$ cat src/rtl/ahb_arbiter.sv
// ahb_arbiter: round-robin AHB manager arbiter with burst/lock aware handover and split address/data steering
module ahb_arbiter #(
  parameter int NO_OF_MANAGERS = 3,
  parameter int MASTER_BITS = $clog2(NO_OF_MANAGERS),
  parameter int ADDR_WIDTH = 32,
  parameter int DATA_WIDTH = 32
) (
  input  logic                                 HCLK,
  input  logic                                 HRESETn,
  input  logic [NO_OF_MANAGERS-1:0]            HBUSREQ,
  input  logic [NO_OF_MANAGERS-1:0]            HLOCK,
  input  logic [NO_OF_MANAGERS*ADDR_WIDTH-1:0] M_HADDR,
  input  logic [2*NO_OF_MANAGERS-1:0]          M_HTRANS,
  input  logic [NO_OF_MANAGERS-1:0]            M_HWRITE,
  input  logic [3*NO_OF_MANAGERS-1:0]          M_HSIZE,
  input  logic [3*NO_OF_MANAGERS-1:0]          M_HBURST,
  input  logic [4*NO_OF_MANAGERS-1:0]          M_HPROT,
  input  logic [NO_OF_MANAGERS*DATA_WIDTH-1:0] M_HWDATA,
  input  logic                                 HREADY,
  output logic [NO_OF_MANAGERS-1:0]            HGRANT,
  output logic [MASTER_BITS-1:0]               HMASTER,
  output logic                                 HMASTLOCK,
  output logic [ADDR_WIDTH-1:0]                HADDR,
  output logic [1:0]                           HTRANS,
  output logic                                 HWRITE,
  output logic [2:0]                           HSIZE,
  output logic [2:0]                           HBURST,
  output logic [3:0]                           HPROT,
  output logic [DATA_WIDTH-1:0]                HWDATA
);
  localparam int N = NO_OF_MANAGERS;
  localparam logic [1:0] IDLE = 2'b00, NONSEQ = 2'b10, SEQ = 2'b11;
  localparam logic [2:0] SINGLE = 3'b000, INCR = 3'b001;
  typedef enum logic {NO_OWNER, OWNED} state_t;
  state_t state, state_nx;
  logic [N-1:0] grant_nx;
  logic [MASTER_BITS-1:0] master_nx, winner, data_owner;
  logic [3:0] remaining, remaining_nx;
  logic [1:0] own_trans;
  logic [2:0] own_burst;
  logic own_lock, owned, found, accepted, rearb;
  int m, d;
  assign m = int'(HMASTER);
  assign d = int'(data_owner);
  assign owned = state == OWNED;
  assign own_trans = M_HTRANS[2*m +: 2];
  assign own_burst = M_HBURST[3*m +: 3];
  assign own_lock = HLOCK[m];
  assign accepted = owned && HREADY && own_trans[1];
  assign rearb = HREADY && (!owned || (!own_lock && (own_trans == IDLE ||
                 (own_trans == NONSEQ && own_burst == SINGLE) ||
                 (own_trans == SEQ && remaining == 4'd1 && own_burst != INCR))));
  assign HADDR  = owned ? M_HADDR[ADDR_WIDTH*m +: ADDR_WIDTH] : '0;
  assign HTRANS = owned ? own_trans : IDLE;
  assign HWRITE = owned ? M_HWRITE[m] : 1'b0;
  assign HSIZE  = owned ? M_HSIZE[3*m +: 3] : 3'b000;
  assign HBURST = owned ? own_burst : 3'b000;
  assign HPROT  = owned ? M_HPROT[4*m +: 4] : 4'b0000;
  assign HWDATA = M_HWDATA[DATA_WIDTH*d +: DATA_WIDTH];
  // Remaining beats after the NONSEQ of a burst; INCR loads 0 and is never ended by the counter
  function automatic logic [3:0] beats_left(input logic [2:0] b);
    return b[2:1] == 2'd1 ? 4'd3 : b[2:1] == 2'd2 ? 4'd7 : b[2:1] == 2'd3 ? 4'd15 : 4'd0;
  endfunction
  // Round-robin scan starting after the current owner, the owner itself scanned last
  always_comb begin
    winner = HMASTER;
    found = 1'b0;
    for (int i = 1; i <= N; i++) begin
      if (!found && HBUSREQ[(m + i) % N]) begin
        found = 1'b1;
        winner = MASTER_BITS'((m + i) % N);
      end
    end
  end
  // Next grant, owner, state and beat count
  always_comb begin
    remaining_nx = !accepted ? remaining : own_trans == NONSEQ ? beats_left(own_burst) :
                   remaining == 4'd0 ? 4'd0 : remaining - 4'd1;
    state_nx = !rearb ? state : found ? OWNED : NO_OWNER;
    grant_nx = !rearb ? HGRANT : found ? N'(1) << winner : '0;
    master_nx = rearb ? winner : HMASTER;
  end
  // Everything advances only on HREADY edges so a stalled transfer keeps its steering
  always_ff @(posedge HCLK or negedge HRESETn) begin
    if (!HRESETn) begin
      state <= NO_OWNER;
      HGRANT <= '0;
      HMASTER <= '0;
      data_owner <= '0;
      HMASTLOCK <= 1'b0;
      remaining <= '0;
    end else if (HREADY) begin
      state <= state_nx;
      HGRANT <= grant_nx;
      HMASTER <= master_nx;
      data_owner <= HMASTER;
      HMASTLOCK <= owned && own_lock;
      remaining <= remaining_nx;
    end
  end
endmodule

$ cat config.mk
export PLATFORM = ihp-sg13g2
export DESIGN_NAME = ahb_arbiter
export DESIGN_NICKNAME = d
export VERILOG_FILES = /design/src/rtl/ahb_arbiter.sv
export SDC_FILE = /design/constraint.sdc
export NUM_CORES = 1
export LEC_CHECK = 0
export ABC_AREA = 1
export ABC_CLOCK_PERIOD_IN_PS = 1200
export BUFFER_PORTS_ARGS = -buffer_cell sg13g2_buf_1
export CELL_PAD_IN_SITES_DETAIL_PLACEMENT = 1
export CELL_PAD_IN_SITES_GLOBAL_PLACEMENT = 2
export CORE_MARGIN = 20
export CORE_UTILIZATION = 17
export DETAILED_ROUTE_END_ITERATION = 8
export GPL_TIMING_DRIVEN = 0
export PLACE_DENSITY_LB_ADDON = 0.1
export SYNTH_ARGS = -nofsm -noshare
export SYNTH_HDL_FRONTEND = slang
export SYNTH_SLANG_ARGS = --single-unit
$ cat constraint.sdc
create_clock -name HCLK -period 1.2 [get_ports HCLK]
set_input_delay 0.12 -clock HCLK [delete_from_list [all_inputs] [get_ports HCLK]]
set_output_delay 0.12 -clock HCLK [all_outputs]
set_load 0.02 [all_outputs]
=== After elaboration in Yosys (flattened, before gate mapping) ===
Index checks and enable logic that the tools add are counted.

* Flip-flop bits (word level): 13
* Input port bits: 240
* Output and inout bits: 83
* Logic and storage cells: 86

* Add/sub/neg operators: 4
* $mul: 1
* Div/mod/pow operators: 3
* Magnitude comparators: 4
* Equal/unequal tests: 7
* Shift operators: 7
* Multiplexer cells: 32
* Reductions and logical operators: 22

{| class="wikitable"
|+ Operator list
! operator !! number
|-
| indexed part select 96 x 8 -> 32 bit || 2
|-
| less-than comparator 32 x 4 -> 1 bit, second input constant || 3
|-
| modulo 32 x 3 -> 32 bit, second input constant || 3
|-
| 2-to-1 mux 32 bit || 1
|-
| indexed part select 9 x 32 -> 3 bit || 1
|-
| 2-to-1 mux 4 bit || 6
|-
| 2-to-1 mux 1 bit || 13
|-
| indexed part select 12 x 5 -> 4 bit || 1
|-
| binary-select mux 1 bit (select 2 bit) || 5
|-
| logical AND 1 bit || 10
|-
| 2-to-1 mux 3 bit || 3
|-
| indexed part select 9 x 5 -> 3 bit || 1
|-
| equality test 2 bit, second input constant || 4
|-
| 2-to-1 mux 2 bit || 4
|-
| adder 2 x 2 -> 3 bit, second input constant || 2
|-
| indexed part select 6 x 4 -> 2 bit || 1
|-
| equality test 4 x 1 -> 1 bit, second input constant || 1
|-
| zero test 1 bit || 4
|-
| zero test 4 bit || 1
|-
| multiplier 2 x 2 -> 4 bit, first input constant || 1
|-
| AND reduction 2 bit || 2
|-
| subtractor 4 x 1 -> 4 bit, second input constant || 1
|-
| adder 2 x 1 -> 3 bit, second input constant || 1
|-
| zero test 3 bit || 1
|-
| other kinds (6) || 8
|}

=== Logic depth before layout (Yosys ltp) ===
Gate-level depths: netlist (run 1).

* Depth after elaboration: 14
* Gate-level depth with buffers: 15
* Mapped depth without buffers: 13

=== Least setup slack after synthesis (run 1) ===
OpenSTA, ideal clock, no wires.

* Path kind: register to register
* Start point: reg HMASTER[1]
* End point: reg remaining[3]
* Setup time: 0.127 ns
* Data arrival time: 1.144 ns
* Data required time: 1.073 ns
* Path slack: -0.071 ns
* Cell stages (with the launch flop): 12
* Buffers on the path: 1
* Period minus slack after synthesis: 1.271 ns
* Cell sequence: dfrbpq_1 buf_16 nand2_2 inv_4 nand2_2 nand2_2 inv_1 nor2_1 nand2_2 inv_2 nand3_1 o21ai_1

* Word-level cells in the longest chain between the ends: 7
* Elaborated cells between the ends (all ways): 13
* Classes of those cells: mul (1); eq/ne (4); shift (2); mux (4); reduce/logical (2)

{| class="wikitable"
|+ RTL lines
! what !! RTL line !! RTL
|-
| from (decl) || 21 || <nowiki>output logic [MASTER_BITS-1:0] HMASTER,</nowiki>
|-
| from (signal assigned) || 95 || <nowiki>HMASTER <= master_nx;</nowiki>
|-
| multiplier 2 x 2 -> 4 bit || 47 || <nowiki>assign own_burst = M_HBURST[3*m +: 3];</nowiki>
|-
| indexed part select 9 x 32 -> 3 bit || 47 ||
|-
| equality test 2 bit || 62 || <nowiki>return b[2:1] == 2'd1 ? 4'd3 : b[2:1] == 2'd2 ? 4'd7 : b[2:1] == 2'd3 ? 4'd15 : 4'd0;</nowiki>
|-
| 2-to-1 mux 4 bit (3 in series) || 62 ||
|-
| 2-to-1 mux 4 bit || 77 || <nowiki>remaining_nx = !accepted ? remaining : own_trans == NONSEQ ? beats_left(own_burst) :</nowiki>
|-
| to (signal assigned) || 98 || <nowiki>remaining <= remaining_nx;</nowiki>
|-
| to (decl) || 38 || <nowiki>logic [3:0] remaining, remaining_nx;</nowiki>
|}

Several ways; a longest one is shown, not always the timed one.
A chain may end at the register's enable or synchronous reset.

=== Worst setup path in the final report (run 1) ===
* Start point: reg HMASTER[0]
* End point: reg state, in the netlist owned

* Word-level cells in the longest chain between the ends: 13
* Elaborated cells between the ends (all ways): 43
* Classes of those cells: add/sub (3); mul (1); div (3); eq/ne (3); shift (2); mux (15); reduce/logical (16)

{| class="wikitable"
|+ RTL lines
! what !! RTL line !! RTL
|-
| adder 2 x 1 -> 3 bit || 69 || <nowiki>if (!found && HBUSREQ[(m + i) % N]) begin</nowiki>
|-
| modulo 32 x 3 -> 32 bit || 69 ||
|-
| binary-select mux 1 bit (select 2 bit) || 69 ||
|-
| 2-to-1 mux 1 bit (implied by the code) (2 in series) || 69 ||
|-
| 2-to-1 mux 1 bit || 69 ||
|-
| zero test 1 bit || 69 ||
|-
| logical AND 1 bit || 69 ||
|-
| 2-to-1 mux 1 bit || 69 ||
|-
| zero test 1 bit || 69 ||
|-
| logical AND 1 bit || 69 ||
|-
| 2-to-1 mux 1 bit || 69 ||
|-
| 2-to-1 mux 1 bit || 79 || <nowiki>state_nx = !rearb ? state : found ? OWNED : NO_OWNER;</nowiki>
|-
| to (signal assigned) || 93 || <nowiki>state <= state_nx;</nowiki>
|-
| to (decl) || 35 || <nowiki>state_t state, state_nx;</nowiki>
|}

Several ways; a longest one is shown, not always the timed one. The select of a mux whose other input is x is not followed.

==> qor.yml, run 1 <==
status: "finished, violations left"
violations: "setup timing"
ys_seq_elements: 13
hold_viol_final: 0
setup_violations: 35
yosys.cell_types.count: 23
fin_cells: 987
crit_cells: 12
finalCriticalPeriod_ps: 1330
worst_pin_slew_ps: 245
max_slew_margin: 0.902
initial_core_util: 0.176
crit_required_ps: 1200
syn_to_final_growth_pct: 82.6
cts_hold_buffers: 0
avgSynthCellArea_sq_um: 9.51
finalMaxSlewViolations: 0
setup_ws_ps: -134
overflow: 0
cpLargestDelayFamily: "compound AO/OA/AOI/OAI gates"
clkPwrFrac: 0.030
cts_buffer_depth: 2
firstDrtPassIters: 4
rr_worst_depth: 12
antenna_found_initial: 0
synth_cells: 574
worstSetupStartpointType: "flop"
rr_startpoint: "HMASTER[0]"
wl_metal2_um: 14200
viasPerCell: 5.03
vdd_drop_max_mv: 7.96
drtAntennaViolNets: 0
worstSetupEndpointType: "flop"
p_leak_nw: 1290
grt_pass1_vias: 5426
final_core_util: 0.321
drc: 0
die_area_sq_um: 48000
cts_tree: "built"
cts_buffers: 3
startpoint: "HMASTER[0]"
synth_nets: 814
wl_per_cell_um: 30.1
combPwrFrac: 0.873
gp_congestion: 0.627
synth_warnings: 1
drt-total-wl_um: 29700
grt_pass1_wl_um: 42400
wl_metal3_um: 15100
place_area_sq_um: 8070
power.density_nw_per_um2: 996
clock_skew_ps: 1.36
cap_violations: 0
syn_area_sq_um: 5460
placementRows: 46
path_buf_inv: 6
vias: 4960
yosysSeqAreaShare: 0.117
rsz0062_at_grt: "yes"
fanout_violations: 0
core-area_sq_um: 31000
power.total_w: 0.00992
endpoint: "owned"
r2r_end: "owned"
taps: 0
layout.nets: 1228
routed-wl-metal4_um: 330
fmax_ghz: 0.750
slowest_stage: "dfrbpq_2"
clock-sinks: 13
die_h_um: 219
crit_chain: "buf_16 > inv_8 > buf_16 > buf_16 > o21ai_1 > o21ai_1 > a21oi_2 > nand2_2 > buf_1 > nor3_2 > inv_1 > o21ai_1"
clock_latency_ps: 130
period_share: 1.11
clockRootBuffer: "buf_8"
io_pins: 323
io_buffer_count: 321
rrSetupSlack_ps: -130
dp.cells: 933
cts-htree-levels: 1
dp_slack_ps: -330
min_path_type: "input pin to flop"
dp_hpwl_um: 25900
antenna_cells: 0
switching_share: 0.477
drive_above_1_share: 0.215
p_seq_frac: 0.097
drt_iter0_drc: 181
max_stage_delay_ps: 210
grt_max_degree: 9
switchingPower_w: 0.00474
crit_path_max_fanout: 8
die_width_um: 219
critical_path_class: "flop to flop"
worstPathArrival_ps: 1330
p_int_w: 0.00519
design_area_sq_um: 9960
path_clk_slew_ps: 30
grtUsageTotal: 0.0785
[cell families (layout without fill, tap and decap cells)]
kind of cell	count (synthesis)	in the layout	share of synthesized area
AOI/OAI and AO/OA	93	93	0.155
xor gates and xnor gates	2	2	0.00532
buffers and inverters	97	510	0.134
DFF	13	13	0.117
and+or+nand+nor	369	369	0.589
[worst reg2reg max path: stages (launching register included)]
cell	delay (ps)
dfrbpq_2	210
buf_16	80
inv_8	30
buf_16	70
buf_16	70
o21ai_1	140
o21ai_1	120
a21oi_2	100
nand2_2	70
buf_1	80
nor3_2	130
inv_1	60
o21ai_1	50
[cell type report]
class                      instances  area (sq um)
clock inverter                     1          5.44
sequential                        13           642
multi-input combinational        464          4300
buffer                            35           639
fill                            2516         21100
clock buffer                       3          70.8
inverter                          58           361
timing repair buffer             413          3940
[flip-flops by register name, indices dropped and copies added (netlist names)]
name / flops
remaining: 4
HGRANT: 3
HMASTER: 2
data_owner: 2
HMASTLOCK: 1
owned: 1
[cells in the final DEF (no fill, tap or decap)]
cell type,instances
buf_1,326
nand2b_1,149
nand3_1,90
buf_2,64
nand2_1,60
inv_1,46
o21ai_1,43
buf_8,36
nand2_2,35
a21oi_1,31
a21oi_2,17
buf_16,16
nor2_1,12
nor2_2,11
dfrbpq_1,10
inv_2,9
buf_4,9
nor2b_2,6
dfrbpq_2,3
inv_4,3
nor2b_1,3
a22oi_1,2
inv_8,1
nand2b_2,1
nor3_1,1
xnor2_1,1
xor2_1,1
nor3_2,1
[Yosys cell counts (all sizes together)]
| cell type | number | area (sq um) |
|---|---|---|
| nor2b | 9 | 96.2 |
| inv | 58 | 339 |
| o21ai | 43 | 390 |
| nand2b | 150 | 1360 |
| xnor2 | 1 | 14.5 |
| buf | 39 | 390 |
| nand2 | 95 | 733 |
| nor2 | 23 | 189 |
| a21oi | 48 | 435 |
| nand3 | 90 | 816 |
| nor3 | 2 | 18.1 |
| xor2 | 1 | 14.5 |
| a22oi | 2 | 21.7 |
| dfrbpq | 13 | 637 |
[worst min-delay path by stage]
stage	start	to	slack, ps	depth (start not counted)
finish	HREADY	data_owner[1]	260	3
global route	HREADY	data_owner[1]	280	2
CTS	HREADY	data_owner[1]	260	3
detailed placement	HGRANT[2]	HGRANT[2]	290	2
global placement	HGRANT[2]	HGRANT[2]	290	2
floorplan	HRESETn	HGRANT[0]	220	0
[repair_timing]
action | in CTS | in global routing
setup buffers | 50 | 11
resized for setup | 180 | 89
endpoints found under the setup margin | 85 | 81
pin swaps | 33 | 37
cloned | 0 | 0
[per-stage QoR]
stage	hold WS, ps	TNS [ps]
after global routing	277	-5020
after CTS	261	-1300
after floorplan	217	0
after detailed placement	289	-14380
after global placement	286	-3380
final	263	-1500
[metal layers]
| layer | global-route usage | part of all wire | vias up |
|---|---|---|---|
| Metal1 | - | - | 2669 |
| Metal3 | 0.137 | 0.51 | 67 |
| Metal4 | 0 | 0.011 | 6 |
| Metal2 | 0.181 | 0.48 | 2218 |
| Metal5 | 0 | 0.00044 | - |
[power groups by stage]
stage	clock network [W]	logic (W)	registers [W]
5_1_grt	0.000324	0.00941	0.000985
4_1_cts	0.000304	0.00787	0.000964
3_5_place_dp	0	0.00610	0.000952
6_report	0.000297	0.00866	0.000966
2_1_floorplan	0	0.00381	0.000975
3_3_place_gp	0	0.00576	0.000955
No activity file was read; power rests on OpenSTA's default activity.
==> run 2, diff against run 1 <==
- ABC_CLOCK_PERIOD_IN_PS: 1200 -> 1180
- RECOVER_POWER: default -> 50
- clock period: 1.2 -> 1.18 ns (I/O delays scaled with it)
==> run 2 against run 1 <==
The run still ends with setup timing unresolved. Fmax shrank 0.27%. Register-to-register slack lost 20 ps. Non-clock buffer count increased by 4. Critical path type unchanged. Critical endpoint unchanged. Largest cell class unchanged. Largest power group unchanged. Highest routed layer unchanged.
==> qor.yml, run 2 (synthesis results as in run 1) <==
grt_max_degree: 9  # unchanged
crit_path_max_fanout: 7  # -1
fin_cells: 991  # +0.41%
cts_tree: "built"
core-area_sq_um: 31000  # unchanged
cts_buffers: 3  # unchanged
cp_common_cell: "nand2_1"
drc: 0  # unchanged
metal3_usage: 0.138  # +0.00136
grt_pass1_wl_um: 42900  # +1.1%
cts_hold_buffers: 0  # unchanged
gp_congestion: 0.627  # unchanged
worstSetupStartpointType: "flop"
min_path_type: "input pin to flop"
multi_input_area_sq_um: 4280  # -0.59%
cap_violations: 0  # unchanged
largest_reg_flops: 4  # unchanged
dp.cells: 933  # unchanged
crit_chain: "buf_16 > inv_8 > buf_2 > nand2_1 > nand2_1 > a21oi_1 > nand3_1 > a21oi_2 > nor2_2 > buf_1 > o21ai_1"
vdd_drop_max_mv: 7.94  # -0.18%
period_share: 1.13  # +0.0219
die_h_um: 219  # unchanged
top_register: "remaining"
setup_ws_ps: -157  # -23.6 ps
drtAntennaViolNets: 0  # unchanged
startpoint: "HMASTER[0]"
fmax_ghz: 0.748  # -0.27%
dp_hpwl_um: 25900  # unchanged
p_leak_nw: 1280  # -0.33%
layout.nets: 1232  # +0.33%
holdPathEnd: "data_owner[1]"
clock_latency_ps: 130  # about the same
holdPathStages: 3  # unchanged
clock_skew_ps: 1.48  # +0.118 ps
antenna_cells: 0  # unchanged
max_stage_delay_ps: 210  # about the same
worstSetupEndpointType: "flop"
max_slew_margin: 0.900  # -0.00257
final_core_util: 0.326  # +0.00532
final_common_cell: "buf_1"
clockRootBuffer: "buf_8"
finalMaxSlewViolations: 0  # unchanged
overflow: 0  # unchanged
setup_violations: 44  # +26%
rr_startpoint: "HMASTER[0]"
grt_use_metal4: 0  # unchanged
wl_per_cell_um: 30.3  # +0.66%
grt.metal2_usage: 0.183  # +0.00184
die_area_sq_um: 48000  # unchanged
grt_pass1_vias: 5475  # +0.90%
taps: 0  # unchanged
vias: 5010  # +1.0%
path_clk_slew_ps: 30  # about the same
cts-htree-levels: 1  # unchanged
fanout_violations: 0  # unchanged
grtUsageTotal: 0.0793  # +0.000786
cts_buffer_depth: 2  # unchanged
finalCriticalPeriod_ps: 1340  # +3.65 ps
violations: "setup timing"
rr_worst_depth: 11  # -1
grt-busiest-layer: "Metal2"
io_buffer_count: 321  # unchanged
drt-total-wl_um: 30100  # +1.1%
worst_pin_slew_ps: 251  # +6.43 ps
status: "finished, violations left"
crit_required_ps: 1170  # -30 ps
drive_above_1_share: 0.215  # about the same
firstDrtPassIters: 4  # unchanged
clock-sinks: 13  # unchanged
largestRegisters: "remaining: 4 flops, HGRANT: 3 flops"
initial_core_util: 0.176  # unchanged
nFillCells: 2493  # -0.91%
worstPathArrival_ps: 1330  # about the same
antenna_found_initial: 0  # unchanged
rsz0062_at_grt: "yes"
min_from: "HREADY"
power.density_nw_per_um2: 1020  # +2.9%
placementRows: 46  # unchanged
regArea_sq_um: 642  # unchanged
io_pins: 323  # unchanged
viasPerCell: 5.06  # +0.60%
syn_to_final_growth_pct: 85.7
drt_iter0_drc: 152  # -16%
die_width_um: 219  # unchanged
critical_path_class: "flop to flop"
r2r_end: "owned"
hold_viol_final: 0  # unchanged
rrSetupSlack_ps: -160  # -20 ps
slowest_stage: "dfrbpq_2"
layout_common_cells: "322 x buf_1, 149 x nand2b_1, 90 x nand3_1, 65 x buf_2, 63 x nand2_1"
## run 2: changes by cell type in the layout (fill, tap and decap cells not counted), sizes merged
cell	change
buf	+4
## run 2: metal layers
layer | wire length, um | part of all wire
Metal5 | 22 | 0.00073
Metal4 | 447 | 0.015
Metal3 | 15200 | 0.51
Metal2 | 14400 | 0.48
## run 2: worst max path at each step
stage                      end  slack (ps)
floorplan            HGRANT[2]           8
global placement     HGRANT[0]        -180
detailed placement   HGRANT[0]        -350
CTS                  HGRANT[1]        -130
global route        HMASTER[0]        -280
finish                   owned        -160
## run 2: repair_timing
| action | 4_1_cts | 5_1_grt |
|---|---|---|
| setup endpoints to repair | 85 | 81 |
| pin swaps | 33 | 28 |
| setup buffers | 54 | 11 |
| resized for setup | 206 | 69 |
## run 2: layout make-up
type,instances,share of cell area
buffer,37,0.0679
clock buffer,3,0.00699
clock inverter,1,0.000537
inverter,58,0.0355
multi-input combinational,464,0.422
sequential,13,0.0634
timing repair buffer,415,0.403
## run 2: where the power goes
group          switching (W)  internal [W]
Clock               0.000111      0.000190
Combinational        0.00464       0.00446
Sequential          0.000107      0.000873
Total                0.00486       0.00552
## run 2: metrics by stage
| step | instance area, sq um | setup WS [ps] | power [W] | TNS (ps) | hold WS, ps |
|---|---|---|---|---|---|
| CTS | 9570 | -132 | 0.00959 | -2800 | 259 |
| detailed placement | 8070 | -350 | 0.00717 | -15820 | 289 |
| finish | 10100 | -157 | 0.0104 | -3420 | 262 |
| global placement | 7790 | -177 | 0.00683 | -4780 | 286 |
| floorplan | 5460 | 7.92 | 0.00487 | 0 | 215 |
| global route | 10100 | -285 | 0.0112 | -7580 | 275 |
## run 2: worst max-delay path: cells and delay by family, from the launching register on
family,cells,cell delay (ps)
compound gates,3,360
flops,1,210
buf+inv,4,280
simple gates,4,350
